<file path="config.mk">
export PLATFORM = ihp-sg13g2
export DESIGN_NAME = multicycle_control
export DESIGN_NICKNAME = d
export VERILOG_FILES = /design/src/rtl/multicycle_control_pkg.sv /design/src/rtl/opcode_class_decode.sv /design/src/rtl/multicycle_control.sv
export SDC_FILE = /design/constraint.sdc
export NUM_CORES = 1
export LEC_CHECK = 0
export BUFFER_PORTS_ARGS = -buffer_cell sg13g2_buf_2
export CAP_MARGIN = 20
export CORE_ASPECT_RATIO = 1.2
export CORE_MARGIN = 17
export CORE_UTILIZATION = 55
export DETAILED_ROUTE_END_ITERATION = 10
export PLACE_DENSITY_LB_ADDON = 0.2
export SYNTH_ARGS = -nofsm -noshare
export SYNTH_HDL_FRONTEND = slang
export SYNTH_HIERARCHICAL = 1
export SYNTH_SLANG_ARGS = --single-unit
export TNS_END_PERCENT = 5
</file>
<file path="constraint.sdc">
create_clock -name clk -period 2.85 [get_ports clk]
set_clock_uncertainty 0.1 [all_clocks]
set_input_delay 0.285 -clock clk [delete_from_list [all_inputs] [get_ports clk]]
set_output_delay 0.285 -clock clk [all_outputs]
set_load 0.005 [all_outputs]
</file>
<file path="src/rtl/multicycle_control_pkg.sv">
// Shared encodings for the multicycle LEGv8-style controller.
// Macro MULTICYCLE_BRANCH_EN adds the BRANCH and JUMP states.
package multicycle_control_pkg;

  typedef enum logic [3:0] {
    S_FETCH     = 4'd0,
    S_DECODE    = 4'd1,
    S_MEM_ADDR  = 4'd2,
    S_MEM_READ  = 4'd3,
    S_MEM_WB    = 4'd4,
    S_MEM_WRITE = 4'd5,
    S_R_EXEC    = 4'd6,
    S_R_WB      = 4'd7
`ifdef MULTICYCLE_BRANCH_EN
    ,
    S_BRANCH    = 4'd8,
    S_JUMP      = 4'd9
`endif
  } state_e;

  typedef enum logic [2:0] {
    CLS_RTYPE   = 3'd0,
    CLS_LOAD    = 3'd1,
    CLS_STORE   = 3'd2,
    CLS_CBZ     = 3'd3,
    CLS_B       = 3'd4,
    CLS_ILLEGAL = 3'd5
  } op_class_e;

  localparam logic [10:0] OP_ADD  = 11'b10001011000;
  localparam logic [10:0] OP_SUB  = 11'b11001011000;
  localparam logic [10:0] OP_AND  = 11'b10001010000;
  localparam logic [10:0] OP_ORR  = 11'b10101010000;
  localparam logic [10:0] OP_LDUR = 11'b11111000010;
  localparam logic [10:0] OP_STUR = 11'b11111000000;

  // CBZ and B are matched on their fixed prefix only.
  localparam logic [7:0] OP_CBZ_PREFIX = 8'b10110100;
  localparam logic [5:0] OP_B_PREFIX   = 6'b000101;

  localparam logic [1:0] ALUOP_ADD   = 2'b00;
  localparam logic [1:0] ALUOP_PASSB = 2'b01;
  localparam logic [1:0] ALUOP_RTYPE = 2'b10;

  localparam logic [1:0] SRCB_REG   = 2'b00;
  localparam logic [1:0] SRCB_FOUR  = 2'b01;
  localparam logic [1:0] SRCB_IMM   = 2'b10;
  localparam logic [1:0] SRCB_BROFF = 2'b11;

endpackage

</file>
<file path="src/rtl/opcode_class_decode.sv">
// Combinational opcode classifier; R-type matches win over all other patterns.
// Macro MULTICYCLE_BRANCH_EN enables the CBZ and B classes.
module opcode_class_decode
  import multicycle_control_pkg::*;
(
  input  logic [10:0] opcode_i,
  output op_class_e   op_class_o
);

  always_comb begin
    op_class_o = CLS_ILLEGAL;
    if (opcode_i == OP_ADD || opcode_i == OP_SUB ||
        opcode_i == OP_AND || opcode_i == OP_ORR) begin
      op_class_o = CLS_RTYPE;
    end else if (opcode_i == OP_LDUR) begin
      op_class_o = CLS_LOAD;
    end else if (opcode_i == OP_STUR) begin
      op_class_o = CLS_STORE;
`ifdef MULTICYCLE_BRANCH_EN
    end else if (opcode_i[10:3] == OP_CBZ_PREFIX) begin
      op_class_o = CLS_CBZ;
    end else if (opcode_i[10:5] == OP_B_PREFIX) begin
      op_class_o = CLS_B;
`endif
    end
  end

endmodule

</file>
<file path="src/rtl/multicycle_control.sv">
// Multicycle datapath controller: FSM, control decode and retired-instruction counter.
// Macro MULTICYCLE_BRANCH_EN adds CBZ/B execution; otherwise those opcodes are illegal.
module multicycle_control
  import multicycle_control_pkg::*;
(
  input  logic        clk,
  input  logic        rst,
  input  logic [10:0] opcode,
  input  logic        mem_ready,
  output logic [1:0]  ALUOp,
  output logic        PCWrite,
  output logic        PCWriteCond,
  output logic        IorD,
  output logic        MemRead,
  output logic        MemWrite,
  output logic        IRWrite,
  output logic        MemtoReg,
  output logic        RegWrite,
  output logic        Reg2Loc,
  output logic        ALUSrcA,
  output logic        PCSource,
  output logic [1:0]  ALUSrcB,
  output logic        illegal,
  output logic [31:0] instr_count,
  output logic [3:0]  state
);

  state_e      state_q, state_d;
  op_class_e   op_class;
  logic [31:0] count_q, count_d;
  logic        retire;

  opcode_class_decode u_decode (
    .opcode_i   (opcode),
    .op_class_o (op_class)
  );

  always_ff @(posedge clk or posedge rst) begin
    if (rst) begin
      state_q <= S_FETCH;
    end else begin
      state_q <= state_d;
    end
  end

  assign count_d = count_q + 32'd1;

  always_ff @(posedge clk or posedge rst) begin
    if (rst) begin
      count_q <= '0;
    end else if (retire) begin
      count_q <= count_d;
    end
  end

  assign instr_count = count_q;
  assign state       = state_q;

  always_comb begin
    state_d     = state_q;
    retire      = 1'b0;
    ALUOp       = ALUOP_ADD;
    PCWrite     = 1'b0;
    PCWriteCond = 1'b0;
    IorD        = 1'b0;
    MemRead     = 1'b0;
    MemWrite    = 1'b0;
    IRWrite     = 1'b0;
    MemtoReg    = 1'b0;
    RegWrite    = 1'b0;
    Reg2Loc     = 1'b0;
    ALUSrcA     = 1'b0;
    PCSource    = 1'b0;
    ALUSrcB     = SRCB_REG;
    illegal     = 1'b0;

    case (state_q)
      S_FETCH: begin
        MemRead = 1'b1;
        ALUSrcB = SRCB_FOUR;
        // Reset holds the FSM in FETCH; keep it from writing IR/PC meanwhile.
        IRWrite = mem_ready & ~rst;
        PCWrite = mem_ready & ~rst;
        if (mem_ready) state_d = S_DECODE;
      end
      S_DECODE: begin
        ALUSrcB = SRCB_BROFF;
        case (op_class)
          CLS_RTYPE:            state_d = S_R_EXEC;
          CLS_LOAD, CLS_STORE:  state_d = S_MEM_ADDR;
`ifdef MULTICYCLE_BRANCH_EN
          CLS_CBZ:              state_d = S_BRANCH;
          CLS_B:                state_d = S_JUMP;
`endif
          default: begin
            illegal = 1'b1;
            state_d = S_FETCH;
          end
        endcase
      end
      S_MEM_ADDR: begin
        ALUSrcA = 1'b1;
        ALUSrcB = SRCB_IMM;
        state_d = (op_class == CLS_STORE) ? S_MEM_WRITE : S_MEM_READ;
      end
      S_MEM_READ: begin
        MemRead = 1'b1;
        IorD    = 1'b1;
        if (mem_ready) state_d = S_MEM_WB;
      end
      S_MEM_WB: begin
        RegWrite = 1'b1;
        MemtoReg = 1'b1;
        state_d  = S_FETCH;
        retire   = 1'b1;
      end
      S_MEM_WRITE: begin
        MemWrite = 1'b1;
        IorD     = 1'b1;
        Reg2Loc  = 1'b1;
        if (mem_ready) begin
          state_d = S_FETCH;
          retire  = 1'b1;
        end
      end
      S_R_EXEC: begin
        ALUSrcA = 1'b1;
        ALUSrcB = SRCB_REG;
        ALUOp   = ALUOP_RTYPE;
        state_d = S_R_WB;
      end
      S_R_WB: begin
        RegWrite = 1'b1;
        state_d  = S_FETCH;
        retire   = 1'b1;
      end
`ifdef MULTICYCLE_BRANCH_EN
      S_BRANCH: begin
        ALUSrcA     = 1'b1;
        ALUSrcB     = SRCB_REG;
        ALUOp       = ALUOP_PASSB;
        PCWriteCond = 1'b1;
        PCSource    = 1'b1;
        Reg2Loc     = 1'b1;
        state_d     = S_FETCH;
        retire      = 1'b1;
      end
      S_JUMP: begin
        PCWrite  = 1'b1;
        PCSource = 1'b1;
        state_d  = S_FETCH;
        retire   = 1'b1;
      end
`endif
      default: state_d = S_FETCH;
    endcase
  end

endmodule

</file>
==> key figures, run 1 <==
Status
  • Status: completed

Drt
  • Detailed-route DRC error count: 0
  • Initial DRC count: 59
  • Vias: 1489
  • Final WL: 5.98 mm
  • First-pass detailed-route iteration total: 4
  • Drt via density: 5.62
  • Average wire per standard cell: 22.6 microns
  • Post-route antenna net violation count: 0

Timing
  • Total negative slack: 0 ns
  • Unrepaired setup endpoints after global routing: no
  • Slew @ Worst Pin: 0.355 ns
  • Slew Viols, Final: 0
  • Fin crit period: 1.66 ns
  • Final Hold Slack: 0.174 ns
  • Fmax: 602 MHz
  • Hold Fails Final Rpt: 0
  • Final setup fails: 0
  • Max-slew headroom: 0.858
  • Max-fanout violation count: 0
  • Tcrit/Tclk final: 0.583

Global route
  • Vias in the first global route: 1564
  • Global-route wire length before repair: 9.66 mm
  • Total track usage: 0.0709
  • GR Overflow Total: 0
  • Pin count of the biggest net entering global routing: 9
  • Initial antenna violation count: 0

Clock network
  • CTS-repair resized insts: 0
  • Post-CTS setup buffers: 0
  • CTS Hold Bufs: 0
  • H-tree levels: 3
  • CTS Buffer Depth: 2
  • Worst-skew pair later-pin latency: 0.22 ns
  • Clock Sinks: 35
  • Clock root buffer: buf_4
  • CTS tree: built
  • Num CTS Buffers: 9
  • CTS clock-pin slew for the worst setup and hold paths: 0.04 ns

Place
  • RD Place Congestion: 0.558
  • Placed insts: 251
  • Port-buffer cells: 61
  • Hpwl dp: 4.85 mm

Floorplanning
  • Cell Rows: 22
  • Die area: 12500 sq um
  • Die Wd: 105 microns
  • Boundary Pins: 66
  • Starting density of the core: 0.568
  • Core ar.: 5870 sq um
  • Taps Inserted: 0
  • DIE HEIGHT: 119 microns

Finish
  • Non-Filler Instances: 265
  • Fin nets: 276
  • Most common cell after layout, fill and taps aside: buf_2
  • Antenna cells: 0
  • Most frequent cells in the layout: buf_2, dfrbpq_1, xnor2_1
  • Share of layout cells above drive strength 1: 0.298
  • Area delta synth->final: 21.2%

Power and ir drop
  • Worst VDD drop: 0.00242 V
  • Lkg Pwr: 137 nW
  • Pwr dens: 234 nW/um^2

Setup path
  • Crit path max-delay cell type: nand4_1
  • Critical path endpoint category: register
  • CP Max Fanout: 7
  • Worst path required time: 2.84 ns
  • Worst Path Arrival: 1.66 ns
  • CP peak stage delay: 0.34 ns
  • Setup CP Type: register to register
  • Crit path launch type: register
  • Cell breakdown of the critical path: buf_1, nand2b_1, inv_2, a21oi_1, nand4_1, nor4_1, xor2_1

Synthesis
  • Mapped Avg Cell Area: 17.6 sq um
  • Sequential area share after synthesis: 0.514
  • Cells after Synth: 190
  • Yosys reg bits: 35
  • Predominant post-synthesis flop cell: dfrbpq_1
  • Post-Syn Area: 3330 sq um
  • Ys Warns: 4
  • Netlist cell types: 29

Min path
  • Worst hold path type: input port to register

Flow run
  • Max-cap violations: 0
[power breakdown]
group / internal (W) / switching, W
combinational: 0.0000202 / 0.0000236
clock: 0.000121 / 0.000112
sequential: 0.000662 / 0.00000695
[final cells by class]
class	count	area (sq um)
Clock buffer	9	131
Clock inverter	5	27.2
Tie cell	4	29.0
Multi-Input combinational cell	132	1470
Inverter	11	61.7
Sequential cell	35	1710
Timing Repair Buffer	69	611
Fill cell	276	1830
[stage by stage]
step | worst slack [ns] | power [W] | instance area [sq um] | util
6_report | 1.19 | 0.000946 | 4040 | 0.689
4_1_cts | 1.19 | 0.000952 | 4040 | 0.689
3_5_place_dp | 1.20 | 0.000720 | 3880 | 0.662
3_3_place_gp | 1.29 | 0.000720 | 3880 | 0.662
5_1_grt | 1.02 | 0.000979 | 4040 | 0.689
2_1_floorplan | 1.55 | 0.000696 | 3360 | -
[worst max-delay path: cells and delay by family (launching register included)]
family,cells,cell delay [ns]
buf+inv,2,0.21
xor+xnor,1,0.14
flops,1,0.23
simple gates,3,0.74
compound gates,1,0.13
[registers in the layout (all words and copies together), names as in the netlist]
name,count
instr_count,32
state,3
[Yosys cell counts (4+ instances only)]
| cell type | instances | area [sq um] |
|---|---|---|
| and2_1 | 4 | 36.3 |
| nand3_1 | 12 | 109 |
| dfrbpq_1 | 35 | 1710 |
| nor2_1 | 14 | 102 |
| xnor2_1 | 23 | 334 |
| nand4_1 | 8 | 87.1 |
| nor3_1 | 13 | 118 |
| xor2_1 | 10 | 145 |
| nand2_1 | 15 | 109 |
| nor4_2 | 5 | 109 |
| inv_1 | 10 | 54.4 |
| buf_1 | 8 | 58.1 |
| o21ai_1 | 7 | 63.5 |
[path summary, 6_finish.rpt]
| kind | startpoint | end | slack, ns | cells past startpoint |
|---|---|---|---|---|
| max | state[0] | instr_count[20] | 1.19 | 7 |
| min | mem_ready | state[0] | 0.17 | 2 |
| max reg2reg | state[0] | instr_count[20] | 1.19 | 7 |
| min reg2reg | instr_count[31] | instr_count[31] | 0.18 | 1 |
| max in group asynchronous | rst | instr_count[18] | 1.66 | 5 |
| min in group asynchronous | rst | instr_count[6] | 0.31 | 2 |
[kinds of logic (layout without fill, tap and decap cells)]
kind of cell	count (synthesis)	count (layout)	share of synthesized area
multiplexers	1	1	0.00544
other	1	4	0.00218
XOR/XNOR	33	33	0.144
buffers and inverters	22	94	0.0441
flip-flops	35	35	0.514
AO/OA/AOI/OAI	12	12	0.0359
AND/OR/NAND/NOR	86	86	0.255
[metal layers]
metal | routed length (microns) | track usage | part of all wire
Metal5 | 0 | 0 | 0
Metal4 | 58 | 0 | 0.0097
Metal3 | 2620 | 0.111 | 0.44
Metal2 | 3310 | 0.180 | 0.55
Power figures use the tool's default switching activity.
==> run 2, diff against run 1 <==
--- a/config.mk
+++ b/config.mk
@@ -9,7 +9,7 @@
 export CAP_MARGIN = 20
 export CORE_ASPECT_RATIO = 1.2
 export CORE_MARGIN = 17
-export CORE_UTILIZATION = 55
+export CORE_UTILIZATION = 46
 export DETAILED_ROUTE_END_ITERATION = 10
 export PLACE_DENSITY_LB_ADDON = 0.2
 export SYNTH_ARGS = -nofsm -noshare
==> constraint.sdc (replaced) <==
create_clock -name clk -period 1.5 [get_ports clk]
set_clock_uncertainty 0.1 [all_clocks]
set_input_delay 0.15 -clock clk [delete_from_list [all_inputs] [get_ports clk]]
set_output_delay 0.15 -clock clk [all_outputs]
set_load 0.005 [all_outputs]
==> key figures, run 2 (synthesis gave the netlist of run 1 again) <==
Finish
  • Area of the multi-input gates: 1470 sq um
  • Post-route design area: 4110 sq um
  • Share of layout cells above drive strength 1: 0.287
  • FF+latch area: 1710 sq um
  • Most common cell after layout, fill and taps aside: buf_2
  • Most frequent cells in the layout: buf_2, dfrbpq_1, xnor2_1
  • Fin nets: 286
  • Area delta synth->final: 23.3%
  • Largest register FFs: 32
  • Fin util: 0.587
  • Antenna cells: 0
  • FILL cells: 394
  • Non-Filler Instances: 275

Timing
  • Max-slew headroom: 0.877
  • Slew @ Worst Pin: 0.309 ns
  • Slew Viols, Final: 0
  • Fmax: 713 MHz
  • Final setup fails: 0
  • Fin crit period: 1.40 ns
  • Total negative slack: 0 ns
  • Max-fanout violation count: 0
  • Unrepaired setup endpoints after global routing: no
  • Hold Fails Final Rpt: 0
  • Final Hold Slack: 0.0146 ns
  • Tcrit/Tclk final: 0.935

Power and ir drop
  • Sw frac: 0.157
  • Worst VDD drop: 0.0101 V
  • Lkg Pwr: 200 nW
  • Pwr dens: 440 nW/um^2
  • Net Sw Power: 0.000285 W
  • Power Internal: 0.00153 W
  • Reg power frac: 0.700
  • Combinational share of power: 0.050
  • Clock power frac: 0.251

Setup path
  • Worst r2r path cells: 6
  • Worst setup startpoint: instr_count[5]
  • Crit path launch type: register
  • CP Max Fanout: 7
  • FF-to-FF setup slack: 0.1 ns
  • Crit Reg-Reg Endpoint: instr_count[20]
  • Reg-to-Reg Start: instr_count[5]
  • Worst Path Arrival: 1.40 ns
  • Critical path endpoint category: register
  • Critical path destination: instr_count[20]
  • Setup CP Type: register to register
  • Worst path required time: 1.50 ns

Min path
  • Worst hold path type: input port to register

Clock network
  • Clock Sinks: 35
  • CTS tree: built
  • H-tree levels: 3
  • CTS clock-pin slew for the worst setup and hold paths: 0.04 ns
  • CTS Buffer Depth: 2
  • CTS-repair resized insts: 0
  • Clock root buffer: buf_4
  • Num CTS Buffers: 9
  • Worst-skew pair later-pin latency: 0.22 ns

Status
  • Status: completed

Drt
  • Metal3 wire len: 2.65 mm
  • Average wire per standard cell: 23.0 microns
  • Drt via density: 5.27
  • Metal4 WL: 37 microns
  • Post-route antenna net violation count: 0
  • Uppermost layer routed: Metal4
  • Metal2 wire length: 3.64 mm
  • Final WL: 6.34 mm
  • First-pass detailed-route iteration total: 4
  • Vias: 1449
  • Initial DRC count: 127
  • Detailed-route DRC error count: 0

Floorplanning
  • Core ar.: 7010 sq um
  • Boundary Pins: 66
  • Cell Rows: 24
  • DIE HEIGHT: 127 microns
  • Die Wd: 112 microns
  • Die area: 14200 sq um
  • Starting density of the core: 0.476
  • Taps Inserted: 0

Place
  • Port-buffer cells: 61
  • Placed insts: 261
  • Placed Area: 3960 sq um
  • Hpwl dp: 5.09 mm
  • RD Place Congestion: 0.559

Global route
  • Vias in the first global route: 1570
  • Global-route wire length before repair: 9.92 mm
  • Pin count of the biggest net entering global routing: 9
  • GR Overflow Total: 0
  • Initial antenna violation count: 0
  • Total track usage: 0.0651

Flow run
  • Max-cap violations: 0
## run 2: routing by layer
layer / global-route usage / vias up
Metal5: 0 / -
Metal2: 0.171 / 611
Metal3: 0.0979 / 10
Metal1: - / 828
Metal4: 0.00137 / 0
## run 2: how the worst min path moves through the flow
stage | start | end | slack (ns) | cells past startpoint
4_1_cts | mem_ready | state[0] | 0.009 | 2
6_report | mem_ready | state[0] | 0.01 | 2
5_1_grt | mem_ready | state[0] | 0.01 | 2
3_5_place_dp | instr_count[31] | instr_count[31] | 0.17 | 1
3_3_place_gp | instr_count[31] | instr_count[31] | 0.17 | 1
2_1_floorplan | mem_ready | state[0] | 0.14 | 1
## run 2: final cells by class
type / count / area share
Clock buffer: 9 / 0.0318
Multi-Input combinational cell: 132 / 0.356
Timing Repair Buffer: 79 / 0.166
Sequential cell: 35 / 0.417
Tie cell: 4 / 0.00706
Inverter: 11 / 0.0150
Clock inverter: 5 / 0.00662
## run 2: metrics by stage
stage	power, W	worst slack [ns]
final	0.00181	0.0979
after global routing	0.00187	0.00270
after CTS	0.00182	0.0787
after detailed placement	0.00137	0.0987
after global placement	0.00137	0.158
after floorplan	0.00132	0.196
## run 2: timing repair
| item | CTS | global route |
|---|---|---|
| setup buffers | 0 | 0 |
| endpoints found under the setup margin | 0 | 1 |
| endpoints found under the hold margin | 0 | 0 |
| hold buffers | 0 | 0 |
## run 2: critical path, stage by stage, from the launching register on
cell      delay, ns
dfrbpq_1       0.21
nand4_1        0.19
nor3_2         0.16
nand4_1        0.13
buf_1          0.15
nor4_1         0.20
xor2_1         0.14
## run 2: power groups by stage
stage                logic, W  clock network (W)  registers, W
floorplan           0.0000397                  0       0.00128
global placement    0.0000892                  0       0.00128
detailed placement  0.0000911                  0       0.00128
CTS                 0.0000912           0.000461       0.00127
global route         0.000101           0.000503       0.00127
finish              0.0000899           0.000454       0.00127
==> run 3, diff against run 2 <==
--- a/config.mk
+++ b/config.mk
@@ -5,11 +5,12 @@
 export SDC_FILE = /design/constraint.sdc
 export NUM_CORES = 1
 export LEC_CHECK = 0
+export ABC_AREA = 1
 export BUFFER_PORTS_ARGS = -buffer_cell sg13g2_buf_2
 export CAP_MARGIN = 20
 export CORE_ASPECT_RATIO = 1.2
 export CORE_MARGIN = 17
-export CORE_UTILIZATION = 46
+export CORE_UTILIZATION = 47
 export DETAILED_ROUTE_END_ITERATION = 10
 export PLACE_DENSITY_LB_ADDON = 0.2
 export SYNTH_ARGS = -nofsm -noshare
==> key figures, run 3 <==
Status
  • Status: completed

Synthesis
  • Mapped Avg Cell Area: 15.1 sq um
  • Yosys reg bits: 35
  • Most common cell in the netlist: dfrbpq_1
  • Leading area contributor after synthesis: dfrbpq_1
  • Netlist cell types: 25
  • Post-synth top area share: 0.493
  • Cells after Synth: 231
  • Post-Syn Area: 3480 sq um
  • Ys Warns: 4
  • Predominant post-synthesis flop cell: dfrbpq_1
  • Synth area leaders: dfrbpq_1, xnor2_1, nand2_1, nand3_1, inv_1
  • Sequential area share after synthesis: 0.493
  • Synth cell count leaders: dfrbpq_1, inv_1, nand2_1, nand3_1, xnor2_1

Setup path
  • Crit path max-delay cell type: dfrbpq_1
  • Setup CP Type: register to register
  • Critical path endpoint category: register
  • FF-to-FF setup slack: 0.1 ns
  • Crit Reg-Reg Endpoint: instr_count[27]
  • WP buf/inv: 2
  • Worst r2r path cells: 10
  • Crit path max-delay family: simple AND/OR/NAND/NOR gates
  • Crit path launch type: register
  • CP peak stage delay: 0.24 ns
  • Worst path required time: 1.50 ns
  • Worst Path Arrival: 1.41 ns
  • Reg-to-Reg Start: state[0]
  • Cell breakdown of the critical path: inv_4, nor2_1, nor2_2, nand2_2, nand2_2, nand3_1, nor3_2, buf_1, nand3_1, xnor2_1
  • CP Max Fanout: 6

Timing
  • Final Hold Slack: 0.192 ns
  • Tcrit/Tclk final: 0.935
  • Hold Fails Final Rpt: 0
  • Slew @ Worst Pin: 0.248 ns
  • Max-fanout violation count: 0
  • Total negative slack: 0 ns
  • Fin crit period: 1.40 ns
  • Unrepaired setup endpoints after global routing: yes
  • Final setup fails: 0
  • Slew Viols, Final: 0
  • Max-slew headroom: 0.901
  • Fmax: 713 MHz
  • Final worst setup slack: 0.0975 ns

Drt
  • Initial DRC count: 62
  • Average wire per standard cell: 19.0 microns
  • Drt via density: 4.90
  • Detailed-route DRC error count: 0
  • Final WL: 6.17 mm
  • First-pass detailed-route iteration total: 4
  • Vias: 1587
  • Post-route antenna net violation count: 0

Place
  • Placed Area: 4130 sq um
  • Pre-CTS setup slack: 0.0344 ns
  • Placed insts: 303
  • Port-buffer cells: 61
  • Hpwl dp: 4.99 mm
  • RD Place Congestion: 0.520

Floorplanning
  • Core ar.: 7100 sq um
  • Taps Inserted: 0
  • Die area: 14400 sq um
  • Cell Rows: 24
  • Die Wd: 113 microns
  • Starting density of the core: 0.490
  • DIE HEIGHT: 128 microns
  • Boundary Pins: 66

Global route
  • GR Overflow Total: 0
  • Global-route wire length before repair: 9.69 mm
  • Total track usage: 0.0626
  • Pin count of the biggest net entering global routing: 9
  • Initial antenna violation count: 0
  • Vias in the first global route: 1663

Min path
  • Hold path cells: 1
  • Worst hold path type: register to register
  • Hold wc startpoint: instr_count[25]
  • Hold Crit Endpoint: instr_count[25]

Finish
  • Largest register FFs: 32
  • Antenna cells: 0
  • Share of layout cells above drive strength 1: 0.318
  • Post-route design area: 4360 sq um
  • Most common cell after layout, fill and taps aside: buf_2
  • Most frequent cells in the layout: buf_2, dfrbpq_1, inv_1
  • Non-Filler Instances: 324
  • Area delta synth->final: 25.4%
  • FILL cells: 392
  • Fin nets: 335

Clock network
  • Clock root buffer: buf_4
  • Clock Sinks: 35
  • Num CTS Buffers: 9
  • CTS tree: built
  • CTS clock-pin slew for the worst setup and hold paths: 0.04 ns
  • Worst-skew pair later-pin latency: 0.22 ns
  • H-tree levels: 3
  • CTS Buffer Depth: 2

Power and ir drop
  • Pwr dens: 446 nW/um^2
  • Lkg Pwr: 192 nW
  • Worst VDD drop: 0.00622 V

Flow run
  • Max-cap violations: 0
run 3: changes by cell type in the layout (fill, tap and decap cells not counted), sizes merged, moves of 3 or more:
cell	before	now
nor4	7	2
nor2b	1	14
nand2	16	38
a21oi	2	10
nand3	12	19
nor2	14	25
inv	16	38
and4	3	0
nand4	8	2
xnor2	23	17
xor2	10	4
nor3	15	9
run 3: repair_timing:
action,CTS,global route
hold buffers,1,0
gates resized for setup,0,4
setup buffers,0,6
endpoints found under the hold margin,1,0
endpoints found under the setup margin,0,11
run 3: per-layer routing:
layer   vias up  global-route usage  wire (microns)
Metal5        -                   0               0
Metal4        0                   0              70
Metal3       11              0.0953            2610
Metal2      650               0.163            3480
Metal1      926                   -               -
run 3: area by class of cell:
type	count	area [sq um]	share of cell area
Timing Repair Buffer	82	735	0.168
Multi-Input combinational cell	156	1530	0.350
Clock inverter	5	27.2	0.00624
Sequential cell	35	1720	0.394
Inverter	33	196	0.0449
Tie cell	4	29.0	0.00666
Clock buffer	9	131	0.0300
run 3: logic make-up after synthesis:
kind of cell	after synthesis	synth area share
buffers and inverters	39	0.0689
xor gates and xnor gates	21	0.0876
other	1	0.00209
AOI/OAI and AO/OA	15	0.0391
DFF	35	0.493
and+or+nand+nor	120	0.309
run 3: power breakdown:
group / switching [W] / internal [W]
clock network: 0.000215 / 0.000229
registers: 0.0000248 / 0.00127
logic: 0.000107 / 0.0000992
run 3: how the worst max path moves through the flow:
stage | start | endpoint | slack, ns | cells after the start
after floorplan | state[2] | instr_count[25] | 0.09 | 10
after global placement | state[0] | instr_count[15] | 0.08 | 10
after detailed placement | state[0] | instr_count[17] | 0.03 | 10
after CTS | state[1] | instr_count[17] | 0.02 | 10
after global routing | instr_count[3] | instr_count[17] | -0.02 | 8
final | state[0] | instr_count[27] | 0.1 | 10
run 3: through the flow:
stage | utilization | total power [W]
2_1_floorplan | - | 0.00142
4_1_cts | 0.606 | 0.00196
3_3_place_gp | 0.582 | 0.00152
6_report | 0.615 | 0.00195
5_1_grt | 0.615 | 0.00203
3_5_place_dp | 0.582 | 0.00151
